`src/rtl/fetch_sequencer.sv`:
```
// Sequences the BRAM fetch unit for LOAD/STORE commands from the decoder.
// Optional one-entry command buffer enabled by defining FETCH_SEQ_CMDQ_EN.
module fetch_sequencer #(
    parameter int BRAM_LAT    = 1,
    parameter int TIMEOUT_CYC = 64
) (
    input  logic       CLK,
    input  logic       RSTN,
    input  logic       CMD_VALID,
    output logic       CMD_READY,
    input  logic       CMD_OP,
    input  logic [1:0] CMD_DIMEN,
    input  logic [3:0] CMD_ADDR,
    input  logic [1:0] CMD_PE_SEL,
    input  logic       CMD_SEL_2x2,
    input  logic       CMD_SEL_4,
    output logic [1:0] DIMEN,
    output logic [3:0] ADDRESS,
    output logic [1:0] PE_SEL,
    output logic       PE_SEL_2x2,
    output logic       PE_SEL_4,
    output logic       ADDR_RST,
    output logic       ADDR_START,
    output logic       WRADDR_START,
    input  logic       FETCH_DONE,
    input  logic       STORE_DONE,
    output logic       PE_WR_EN,
    output logic       OP_DONE,
    output logic       ERR,
    output logic       BUSY
);

    typedef enum logic [2:0] {S_IDLE, S_CLR, S_LOAD, S_DRAIN, S_STORE, S_DONE} state_t;

    localparam int CW         = ($clog2(TIMEOUT_CYC + 1) < 3) ? 3 : $clog2(TIMEOUT_CYC + 1);
    localparam int DRAIN_LAST = (BRAM_LAT > 1) ? BRAM_LAT - 2 : 0;

    state_t          state, next;
    logic [CW-1:0]   cnt;
    logic [BRAM_LAT-1:0] pe_sr;
    logic            err_q;
    logic            op_q;
    logic [1:0]      dimen_q, pe_sel_q;
    logic [3:0]      addr_q;
    logic            sel2_q, sel4_q;
    logic            accept, start_in, start;
    logic            wd_hit, store_last;

    assign accept     = CMD_VALID && CMD_READY;
    assign wd_hit     = (cnt == CW'(TIMEOUT_CYC));
    assign store_last = (state == S_STORE) && (cnt == CW'(3));

`ifdef FETCH_SEQ_CMDQ_EN
    logic       buf_vld, buf_op, buf_s2, buf_s4;
    logic [1:0] buf_dimen, buf_pe_sel;
    logic [3:0] buf_addr;
    logic       idle_or_done, start_buf, push;

    assign CMD_READY    = !buf_vld;
    assign idle_or_done = (state == S_IDLE) || (state == S_DONE);
    assign start_buf    = buf_vld && idle_or_done;
    assign start_in     = accept && idle_or_done;
    assign push         = accept && !idle_or_done;
    assign start        = start_in || start_buf;

    always_ff @(posedge CLK or negedge RSTN) begin
        if (!RSTN) begin
            buf_vld    <= 1'b0;
            buf_op     <= 1'b0;
            buf_dimen  <= '0;
            buf_addr   <= '0;
            buf_pe_sel <= '0;
            buf_s2     <= 1'b0;
            buf_s4     <= 1'b0;
        end else if (push) begin
            buf_vld    <= 1'b1;
            buf_op     <= CMD_OP;
            buf_dimen  <= CMD_DIMEN;
            buf_addr   <= CMD_ADDR;
            buf_pe_sel <= CMD_PE_SEL;
            buf_s2     <= CMD_SEL_2x2;
            buf_s4     <= CMD_SEL_4;
        end else if (start_buf) begin
            buf_vld <= 1'b0;
        end
    end
`else
    assign CMD_READY = (state == S_IDLE);
    assign start_in  = accept;
    assign start     = start_in;
`endif

    always_ff @(posedge CLK or negedge RSTN) begin
        if (!RSTN) begin
            op_q     <= 1'b0;
            dimen_q  <= '0;
            addr_q   <= '0;
            pe_sel_q <= '0;
            sel2_q   <= 1'b0;
            sel4_q   <= 1'b0;
        end else if (start_in) begin
            op_q     <= CMD_OP;
            dimen_q  <= CMD_DIMEN;
            addr_q   <= CMD_ADDR;
            pe_sel_q <= CMD_PE_SEL;
            sel2_q   <= CMD_SEL_2x2;
            sel4_q   <= CMD_SEL_4;
`ifdef FETCH_SEQ_CMDQ_EN
        end else if (start_buf) begin
            op_q     <= buf_op;
            dimen_q  <= buf_dimen;
            addr_q   <= buf_addr;
            pe_sel_q <= buf_pe_sel;
            sel2_q   <= buf_s2;
            sel4_q   <= buf_s4;
`endif
        end
    end

    assign DIMEN      = dimen_q;
    assign ADDRESS    = addr_q;
    assign PE_SEL     = pe_sel_q;
    assign PE_SEL_2x2 = sel2_q;
    assign PE_SEL_4   = sel4_q;

    always_ff @(posedge CLK or negedge RSTN) begin
        if (!RSTN) begin
            state <= S_IDLE;
            cnt   <= '0;
            err_q <= 1'b0;
        end else begin
            state <= next;
            if (next != state)
                cnt <= '0;
            else if (state == S_LOAD || state == S_STORE || state == S_DRAIN)
                cnt <= cnt + CW'(1);
            if (start)
                err_q <= 1'b0;
            else if ((state == S_LOAD || state == S_STORE) && wd_hit)
                err_q <= 1'b1;
            else if (store_last && !STORE_DONE)
                err_q <= 1'b1;
        end
    end

    always_comb begin
        next         = state;
        ADDR_RST     = 1'b0;
        ADDR_START   = 1'b0;
        WRADDR_START = 1'b0;
        OP_DONE      = 1'b0;
        ERR          = 1'b0;
        case (state)
            S_IDLE:  if (start) next = S_CLR;
            S_CLR: begin
                ADDR_RST = 1'b1;
                next     = op_q ? S_STORE : S_LOAD;
            end
            S_LOAD: begin
                // The FETCH_DONE cycle itself is the first drain cycle, so DRAIN covers BRAM_LAT-1.
                if (wd_hit) begin
                    next = S_DONE;
                end else begin
                    ADDR_START = !FETCH_DONE;
                    if (FETCH_DONE) next = (BRAM_LAT > 1) ? S_DRAIN : S_DONE;
                end
            end
            S_DRAIN: if (cnt == CW'(DRAIN_LAST)) next = S_DONE;
            S_STORE: begin
                if (wd_hit) begin
                    next = S_DONE;
                end else begin
                    ADDR_START   = 1'b1;
                    WRADDR_START = 1'b1;
                    if (store_last) next = S_DONE;
                end
            end
            S_DONE: begin
                OP_DONE = 1'b1;
                ERR     = err_q;
                next    = start ? S_CLR : S_IDLE;
            end
            default: next = S_IDLE;
        endcase
    end

    always_ff @(posedge CLK or negedge RSTN) begin
        if (!RSTN) begin
            pe_sr <= '0;
        end else begin
            pe_sr[0] <= ADDR_START && !WRADDR_START;
            for (int unsigned i = 1; i < BRAM_LAT; i++)
                pe_sr[i] <= pe_sr[i-1];
        end
    end

    assign PE_WR_EN = pe_sr[BRAM_LAT-1] && !WRADDR_START;
    assign BUSY     = (state != S_IDLE);

endmodule

```
`config.mk`:
```
export PLATFORM = asap7
export DESIGN_NAME = fetch_sequencer
export DESIGN_NICKNAME = d
export VERILOG_FILES = /design/src/rtl/fetch_sequencer.sv
export SDC_FILE = /design/constraint.sdc
export NUM_CORES = 1
export LEC_CHECK = 0
export BUFFER_PORTS_ARGS = -buffer_cell BUFx2_ASAP7_75t_R
export CAP_MARGIN = 20
export CORE_MARGIN = 1.5
export CORE_UTILIZATION = 36
export CORNER = WC
export CTS_CLUSTER_DIAMETER = 15
export DETAILED_ROUTE_END_ITERATION = 8
export PLACE_DENSITY_LB_ADDON = 0.12
export SLEW_MARGIN = 5
export SYNTH_ARGS = -nofsm -noshare
export SYNTH_HDL_FRONTEND = slang
export SYNTH_SLANG_ARGS = --single-unit
```
`constraint.sdc`:
```
# times in ps, capacitances in fF
create_clock -name CLK -period 410 [get_ports CLK]
set_clock_uncertainty 5 [all_clocks]
set_input_delay 61.5 -clock CLK [delete_from_list [all_inputs] [get_ports CLK]]
set_output_delay 61.5 -clock CLK [all_outputs]
set_load 2 [all_outputs]
```
Word level (Yosys, flattened, before mapping). Index checks and enable logic that the tools add are counted.

Equality and inequality tests: 8. Add/subtract/negate cells: 1. Reduce and logical (&&, ||, !) cells: 16. Multiplexer cells: 21.

Operators with widths (number): $mux W3 (7); $pmux W3 S6 (1); $mux W7 (2); $mux W1 (10); $add A7 B1 Y7 const B (1); $eq A7 B2 Y1 const B (1); $eq A7 B7 Y1 const B (1); $logic_not A7 Y1 (1); $eq A3 B2 Y1 const B (2); $eq A3 B3 Y1 const B (2); $logic_and A1 B1 Y1 (6); $reduce_bool A3 Y1 (2); $eq A3 B1 Y1 const B (1); $logic_not A1 Y1 (3); $logic_not A3 Y1 (1); $ne A3 B3 Y1 (1); $logic_or A1 B1 Y1 (2); $pmux W1 S2 (1); $reduce_bool A2 Y1 (1).

Logic and storage cells: 56. Register bits after elaboration: 23.

Longest topological paths before layout. Gate-level depths: netlist (run 1).

Depth after elaboration: 7. Mapped depth: 7. Mapped depth without buffers: 5.

Worst setup path before layout (run 1). OpenSTA, ideal clock, no wires.

Path kind: flip-flop to output port. Start: register cnt[2]. End: output ADDR_START. Cell stages (with the launch flop): 6. Setup slack: 26.1 ps. Data required time: 343.5 ps. Data arrival time: 317.4 ps. Cells stage by stage: DFFASRHQNx1 AND4x2 AND4x1 BUFx6f NOR2x1 OR2x2.

Longest elaborated chain between the ends: 3.

Ends and longest elaborated chain: start, declared (line 39) `logic [CW-1:0] cnt;`; start signal, assigned (line 136) `cnt <= cnt + CW'(1);`; $eq A7 B7 Y1 (*) (line 50) `assign wd_hit = (cnt == CW'(TIMEOUT_CYC));`; $mux W1 (on tied branches) (line 170, 161); $pmux W1 S2 (*) (line 153) `case (state)`; end, declared (line 23) `output logic ADDR_START,`.

Mark *: on every way between the ends. The rest lies on a longest branch, timed or not.

Final worst setup path (run 1).
Start: register cnt[5]. End: output ADDR_START.

Same word-level chain as after synthesis.

==> impl_metrics.ini, run 1 <==
[status]
status = finished with violations
failed_checks = negative setup slack

[floorplanning]
start_util_pct = 37.6
die_height_um = 10.3
die-area_um2 = 106
io_pins = 34
core_area_um2 = 51.2
rows = 26
die_w_um = 10.3

[clock_tree]
ctsRootBufferMaster = BUFx2
htreeDepth = 1
clkTransAtPathRegs_ps = 57
cts_buffers = 3
clk_latency_ps = 73
cts_tree = built
cts.sinks = 23
cts.path.max_buffers = 2

[worst_setup_path]
reg2reg_slack_ps = -18
crit_buf_inv = 1
crit_required_ps = 344
endpoint_kind = output port
worstPathArrival_ps = 386
critPathSlowestCell = DFFASRHQNx1
cp_max_fo = 3
path_delay_family = simple AND/OR/NAND/NOR gates
path_cells = AND4x2 -> AND4x2 -> NOR2x2 -> OR2x2 -> BUFx6f
cp-start-kind = flip-flop
max_stage_delay_ps = 101
crit_type = flip-flop to output port
cp_common_cell = AND4x2

[global_routing]
gr-total-overflow = 0
grt_pass1_wl_um = 671
track_usage_pct = 4.86
grt_max_degree = 24
grt_pass1_vias = 1444

[yosys]
synth_top_area_share_pct = 45.3
synth_area_leaders = DFFASRHQNx1 45%, NOR2x1 7.3%, AO21x1 6.8%, XNOR2x2 4.2%, AND3x2 3.7%
seq_area_frac_synth_pct = 45.3
post_synth_inst_count = 133
synthArstFlopShare_pct = 100
syn_avg_cell_area_um2 = 0.145
synth_cell_types = 34
syn_area_um2 = 19.3
ys_warn_count = 1
synth_most_common_cell = DFFASRHQNx1
synth_seq_cells = 23
synth_common_cells = 23 x DFFASRHQNx1, 16 x INVx1, 16 x NOR2x1, 15 x AO21x1, 7 x AND3x2
synth_ff_type = DFFASRHQNx1
synth_top_area_cell = DFFASRHQNx1

[layout]
fillCellCount = 301
final_nets = 244
final_area_um2 = 27.9
fin_util_pct = 54.5
drive_gt1_share_pct = 52.0
syn_to_final_growth_pct = 44.9
fin_cells = 279
insertedDiodeCount = 0

[placed_design]
hpwl_um = 306
place_ws_ps = 9.04
port_buffers = 33
globalplace.congestion = 0.541
placedCellCount = 248
placed_cell_area_um2 = 24.4

[power]
switchingPower_uw = 106
p_comb_share_pct = 59.7
power_density_nw_per_um2 = 9840
p_seq_share_pct = 29.5
leakagePower_nw = 324
power_uw = 274
p_int_uw = 168
pwr-share-clk_pct = 10.8
ir_drop_mv = 1.96
switching_share_pct = 38.7

[route]
routed_via_density = 5.49
via_count = 1532
antenna_left = 0
drt_iter0_drc = 33
first_pass_iters = 4
remaining_drc_errors = 0
wl_per_cell_um = 1.49
wirelength_um = 417

[timing]
rsz0062_at_grt = yes
hold_slack_ps = 21.7
tightest_slew_ps = 162
tns_ps = -205
slew_headroom_pct = 49.5
fin_crit_ps = 453
setup_slack_ps = -42.9
timing.final.crit_share_pct = 110
drv_slew = 0
max_clock_freq_ghz = 2.21
hold_viol = 0
setup_violations = 12

[hold_path]
hold_class = input port to flip-flop

[run]
max_cap_viol_count = 0
-- state kept, by name, indices dropped and copies added (netlist names) --
| name | cells |
|---|---|
| err_q | 1 |
| DIMEN | 2 |
| state | 3 |
| ADDRESS | 4 |
| op_q | 1 |
| pe_sr | 1 |
| PE_SEL_2x2 | 1 |
| PE_SEL_4 | 1 |
| cnt | 7 |
| PE_SEL | 2 |
-- power groups by stage --
stage	sequential, mW	combinational (mW)	clock, mW
2_1_floorplan	0.0810	0.103	0
3_3_place_gp	0.0849	0.131	0
3_5_place_dp	0.0851	0.132	0
4_1_cts	0.0810	0.157	0.0300
5_1_grt	0.0823	0.172	0.0317
6_report	0.0810	0.164	0.0296
-- worst paths after layout --
check / end / cells after the start / startpoint
setup reg to reg: cnt[5] / 6 / state[2]
min in group asynchronous: ADDRESS[1] / 2 / RSTN
max in group asynchronous: err_q / 2 / RSTN
setup / recovery: ADDR_START / 5 / cnt[5]
hold reg to reg: err_q / 1 / err_q
hold / removal: err_q / 4 / STORE_DONE
-- worst reg2reg max path: stages, from the launching register on --
cell and delay [ps]:
DFFASRHQNx1 125, BUFx3 46, OR3x2 61, BUFx4f 39
AO21x1 36, XOR2x2 49, AND3x2 40
-- what timing repair did --
item                                   4_1_cts  5_1_grt
setup buffers                               14        3
endpoints found under the hold margin       23        1
resized for setup                           24       13
hold buffers                                11        1
setup endpoints to repair                   12       16
pin swaps                                    7        6
gates cloned                                 0        0
-- cell families (layout without fill, tap and decap cells) --
kind of cell / after synthesis / after routing / share of synthesized area [%]
AOI/OAI and AO/OA: 30 / 30 / 17.5
xor gates and xnor gates: 7 / 7 / 5.83
buffers and inverters: 27 / 99 / 9.24
DFF: 23 / 23 / 45.3
other: 1 / 23 / 0.227
and+or+nand+nor: 45 / 45 / 22.0
-- metal layers --
layer  GRT usage (%)  wire (um)  share of wire [%]  up-vias
M2              10.6        162                 39      820
M3              9.49        199                 48       84
M1                 -          -                  -      605
M4              1.56         34                8.2       23
M6                 0          0                  0        0
M5              1.92         21                5.0        0
M7                 0          0                  0        -
-- final cells by class --
type                       count  area (um2)  area share, %
sequential                    23        8.72           31.2
inverter                      19       0.904           3.24
tap                           52        1.52           5.43
tie                           23        1.01           3.61
timing repair buffer          76        6.30           22.6
clock buffer                   4       0.423           1.52
multi-input combinational     82        9.04           32.4
-- cell usage in the layout (no fill, tap or decap), types with 2 or more instances in the layout --
cell,netlist,final
AND4x2,2,3
XOR2x2,2,2
OR4x1,2,2
AND3x2,7,8
BUFx4f,2,5
OA21x2,4,4
AOI21x1,2,2
AND4x1,3,2
BUFx3,0,12
AO21x1,15,15
BUFx2,3,57
AND3x1,6,4
TIEHIx1,1,23
INVx3,1,2
XNOR2x2,5,5
NOR2x1,16,15
NAND2x1,3,2
DFFASRHQNx1,23,23
BUFx6f,3,5
INVx1,16,16
No activity file was read; power rests on OpenSTA's default activity.
==> run 2: changes to the inputs <==
--- a/config.mk
+++ b/config.mk
@@ -12,7 +12,6 @@
 export CORNER = WC
 export CTS_CLUSTER_DIAMETER = 15
 export DETAILED_ROUTE_END_ITERATION = 8
-export PLACE_DENSITY_LB_ADDON = 0.12
 export SLEW_MARGIN = 5
 export SYNTH_ARGS = -nofsm -noshare
 export SYNTH_HDL_FRONTEND = slang
==> run 2 against run 1 <==
Net effect: the flow still finishes with violations (negative setup slack); clock-buffer cell count is the same; clock power about the same; sequential power grew 3.2%; die area stayed put; first-iteration DRC count fell by 27%; maximum frequency fell by 0.23%; final cell count down 1.8%; register-to-register slack better by 16 ps; global-route usage up 0.13 points; via count down 1.9%; cell area decreased by 2.9%; hold slack lost 17 ps; critical path type unchanged.
==> impl_metrics.ini, run 2 (same netlist as run 1, synthesis figures left out) <==
[global_routing]
grt_pass1_vias = 1455
track_usage_pct = 4.99
gr-total-overflow = 0
grt_pass1_wl_um = 710
grt_max_degree = 24

[layout]
regMostFlops = cnt
layout_commonest_cell = BUFx2
final_nets = 239
largest_reg_flops = 7
ff_latch_area_um2 = 8.72
final_area_um2 = 27.1
drive_gt1_share_pct = 50.5
fin_cells = 274
insertedDiodeCount = 0
mostFrequentLayoutCells = 53 x BUFx2, 23 x DFFASRHQNx1, 23 x TIEHIx1, 17 x BUFx3, 16 x INVx1
fin_util_pct = 53.0
multi_input_area_um2 = 8.82
syn_to_final_growth_pct = 40.7
fillCellCount = 271

[floorplanning]
die_w_um = 10.3
die-area_um2 = 106
die_height_um = 10.3
rows = 26
core_area_um2 = 51.2
start_util_pct = 37.6
io_pins = 34

[power]
power_density_nw_per_um2 = 9950
power_uw = 270
ir_drop_mv = 1.69
leakagePower_nw = 304

[placed_design]
globalplace.congestion = 0.534
place_ws_ps = 4.37
port_buffers = 33
placedCellCount = 243
hpwl_um = 310
placed_cell_area_um2 = 24.1

[timing]
max_clock_freq_ghz = 2.20
tightest_slew_ps = 159
hold_viol = 0
tns_ps = -128
hold_slack_ps = 5.07
rsz0062_at_grt = yes
setup_slack_ps = -43.9
slew_headroom_pct = 50.3
setup_violations = 12
drv_slew = 0
fin_crit_ps = 454
timing.final.crit_share_pct = 111

[status]
status = finished with violations
failed_checks = negative setup slack

[route]
antenna_left = 0
wl_per_cell_um = 1.55
first_pass_iters = 4
wirelength_um = 424
drt_iter0_drc = 24
via_count = 1503
routed_via_density = 5.49
remaining_drc_errors = 0

[worst_setup_path]
cp_max_fo = 3
endpoint_kind = output port
rr_startpoint = state[2]
worstPathArrival_ps = 387
critPathLaunch = cnt[4]
crit_type = flip-flop to output port
crit_required_ps = 344
cp-start-kind = flip-flop

[clock_tree]
cts_tree = built
cts.sinks = 23
cts.path.max_buffers = 2
cts_buffers = 3
htreeDepth = 1
clkTransAtPathRegs_ps = 60
clk_latency_ps = 72
ctsRootBufferMaster = BUFx2

[run]
max_cap_viol_count = 0

[hold_path]
worstHoldStart = CMD_OP
hold_class = input port to flip-flop
## run 2: cell types whose count changed in the layout (fill, tap and decap cells not counted), sizes merged
cell,delta
BUF,-5
## run 2: repair_timing
| item | in CTS | in global routing |
|---|---|---|
| pin swaps | 10 | 12 |
| setup buffers | 14 | 4 |
| gates cloned | 0 | 0 |
| gates resized for setup | 17 | 11 |
| hold buffers | 1 | 10 |
| setup endpoints to repair | 9 | 26 |
| hold endpoints to repair | 23 | 10 |
## run 2: worst paths after layout
check / to / slack, ps / cells past startpoint
max: ADDR_START / -44 / 5
min: op_q / 5 / 2
max in group asynchronous: PE_SEL[1] / 338 / 2
min in group asynchronous: cnt[5] / 20 / 2
max reg2reg: cnt[5] / -3 / 6
min reg2reg: err_q / 78 / 1
## run 2: worst max-delay path, stage by stage (launching register included)
cell,delay (ps)
DFFASRHQNx1,100
AND4x2,58
AND4x2,63
NOR2x2,27
OR2x2,40
BUFx6f,26
## run 2: per-layer routing
layer  vias up  track usage, %  wire length, um
M3          84            10.4              219
M5           0            2.88               31
M1         595               -                -
M6           0               0                0
M7           -               0                0
M2         797            9.76              145
M4          27            1.19               28
## run 2: where the power goes
group / switching (mW) / internal, mW
Combinational: 0.0740 / 0.0821
Sequential: 0.0157 / 0.0678
Clock: 0.0158 / 0.0139
## run 2: area by class of cell
type,count,area share [%]
Clock buffer,4,1.56
Inverter,19,3.34
Multi-Input combinational cell,82,32.5
Sequential cell,23,32.2
Tap cell,52,5.59
Tie cell,23,3.71
Timing Repair Buffer,71,21.1
==> run 3: changes to the inputs <==
--- a/config.mk
+++ b/config.mk
@@ -10,8 +10,10 @@
 export CORE_MARGIN = 1.5
 export CORE_UTILIZATION = 36
 export CORNER = WC
+export CTS_BUF_LIST = BUFx2_ASAP7_75t_R BUFx4_ASAP7_75t_R BUFx8_ASAP7_75t_R
 export CTS_CLUSTER_DIAMETER = 15
 export DETAILED_ROUTE_END_ITERATION = 8
+export RECOVER_POWER = 100
 export SLEW_MARGIN = 5
 export SYNTH_ARGS = -nofsm -noshare
 export SYNTH_HDL_FRONTEND = slang
==> run 3 against run 2 <==
Net effect: the flow still finishes with violations (negative setup slack); register-to-register slack got worse by 5 ps; routed wire length down 0.24%; maximum frequency about the same; sequential power is essentially flat; die area is the same; total power is 3.0% lower; final cell count stayed put; hold slack hardly changed; combinational power is essentially flat; cell area decreased by 0.59%; critical path depth unchanged.
==> impl_metrics.ini, run 3 (same netlist as run 1, synthesis figures left out) <==
[status]
status = finished with violations
failed_checks = negative setup slack

[placed_design]
placedCellCount = 243
place_ws_ps = 4.37
placed_cell_area_um2 = 24.1
globalplace.congestion = 0.534
port_buffers = 33
hpwl_um = 310

[floorplanning]
die_w_um = 10.3
rows = 26
die_height_um = 10.3
start_util_pct = 37.6
core_area_um2 = 51.2
die-area_um2 = 106
io_pins = 34

[global_routing]
grt_pass1_vias = 1457
gr-total-overflow = 0
grt_max_degree = 24
grt_pass1_wl_um = 709
track_usage_pct = 4.99

[layout]
final_area_um2 = 26.9
drive_gt1_share_pct = 50.5
insertedDiodeCount = 0
syn_to_final_growth_pct = 39.9
fillCellCount = 274
largest_reg_flops = 7
regMostFlops = cnt
layout_commonest_cell = BUFx2
mostFrequentLayoutCells = 54 x BUFx2, 23 x DFFASRHQNx1, 23 x TIEHIx1, 16 x INVx1, 16 x BUFx3
fin_cells = 274
fin_util_pct = 52.6
final_nets = 239

[worst_setup_path]
critPathSlowestCell = DFFASRHQNx1
rr_worst_depth = 6
crit_type = flip-flop to output port
path_delay_family = simple AND/OR/NAND/NOR gates
cp_max_fo = 3
endpoint_kind = output port
max_stage_delay_ps = 100
cp-start-kind = flip-flop
worstReg2RegEnd = cnt[5]
cp_common_cell = AND4x2
crit_buf_inv = 1
crit_required_ps = 344
worstPathArrival_ps = 387
reg2reg_slack_ps = -7
path_cells = AND4x2 -> AND4x2 -> NOR2x2 -> OR2x2 -> BUFx6f
rr_startpoint = state[2]

[run]
max_cap_viol_count = 0

[timing]
setup_violations = 12
hold_viol = 0
timing.final.crit_share_pct = 111
drv_slew = 0
tightest_slew_ps = 158
slew_headroom_pct = 50.7
max_clock_freq_ghz = 2.20
setup_slack_ps = -43.9
rsz0062_at_grt = yes
fin_crit_ps = 454

[power]
switchingPower_uw = 105
power_uw = 262
switching_share_pct = 40.2
leakagePower_nw = 300
ir_drop_mv = 1.67
p_seq_share_pct = 32.0
power_density_nw_per_um2 = 9710
pwr-share-clk_pct = 8.5
p_int_uw = 156
p_comb_share_pct = 59.6

[clock_tree]
clk_latency_ps = 72
ctsRootBufferMaster = BUFx2
cts.path.max_buffers = 2
cts_buffers = 3
cts.sinks = 23
htreeDepth = 1
cts_tree = built
clkTransAtPathRegs_ps = 60

[route]
wl_m4_um = 29
drt_iter0_drc = 18
remaining_drc_errors = 0
dr_wl_m3_um = 219
first_pass_iters = 4
routed_via_density = 5.53
m2_length_um = 143
wl_per_cell_um = 1.54
wirelength_um = 423
via_count = 1514
antenna_left = 0

[hold_path]
holdPathStages = 2
hold_end = op_q
hold_class = input port to flip-flop
worstHoldStart = CMD_OP
==> run 3: how the worst max path moves through the flow <==
stage | from | endpoint | slack (ps) | depth (start not counted)
2_1_floorplan | cnt[2] | ADDR_START | 26 | 5
3_3_place_gp | state[2] | cnt[4] | 11 | 5
3_5_place_dp | cnt[5] | cnt[6] | 4 | 6
4_1_cts | cnt[5] | ADDR_START | -42 | 5
5_1_grt | cnt[5] | ADDR_START | -56 | 5
6_report | cnt[4] | ADDR_START | -44 | 5
==> run 3: routing by layer <==
metal / GRT usage [%] / up-vias / share of wire (%)
M1: - / 595 / -
M2: 9.73 / 809 / 34
M3: 10.4 / 83 / 52
M4: 1.19 / 27 / 6.9
M5: 2.88 / 0 / 7.3
M6: 0 / 0 / 0
M7: 0 / - / 0
==> run 3: timing repair <==
item / 4_1_cts / 5_1_grt
setup endpoints to repair: 9 / 26
endpoints found under the hold margin: 22 / 10
pin swaps: 10 / 12
setup buffers: 14 / 4
hold buffers: 1 / 10
gates resized for setup: 17 / 11
==> run 3: metrics by stage <==
stage          TNS (ps)  hold slack, ps
3_3_place_gp          0            79.1
5_1_grt            -313            3.16
4_1_cts            -123           0.141
2_1_floorplan         0            28.3
6_report           -157            5.06
3_5_place_dp          0            80.2
==> run 3: power by group through the flow <==
stage / clock network, mW / registers, mW / logic [mW]
2_1_floorplan: 0 / 0.0810 / 0.103
3_3_place_gp: 0 / 0.0860 / 0.126
3_5_place_dp: 0 / 0.0867 / 0.128
4_1_cts: 0.0229 / 0.0835 / 0.151
5_1_grt: 0.0242 / 0.0847 / 0.164
6_report: 0.0222 / 0.0836 / 0.156
==> run 3: area by class of cell <==
type | count | area, um2 | area share, %
tie cells | 23 | 1.01 | 3.73
well taps | 52 | 1.52 | 5.63
repair buffers | 71 | 5.70 | 21.2
multi-input cells | 82 | 8.82 | 32.7
clock inverters | 1 | 0.0583 | 0.216
clock buffers | 3 | 0.219 | 0.812
flip-flops and latches | 23 | 8.72 | 32.4
inverters | 19 | 0.904 | 3.35
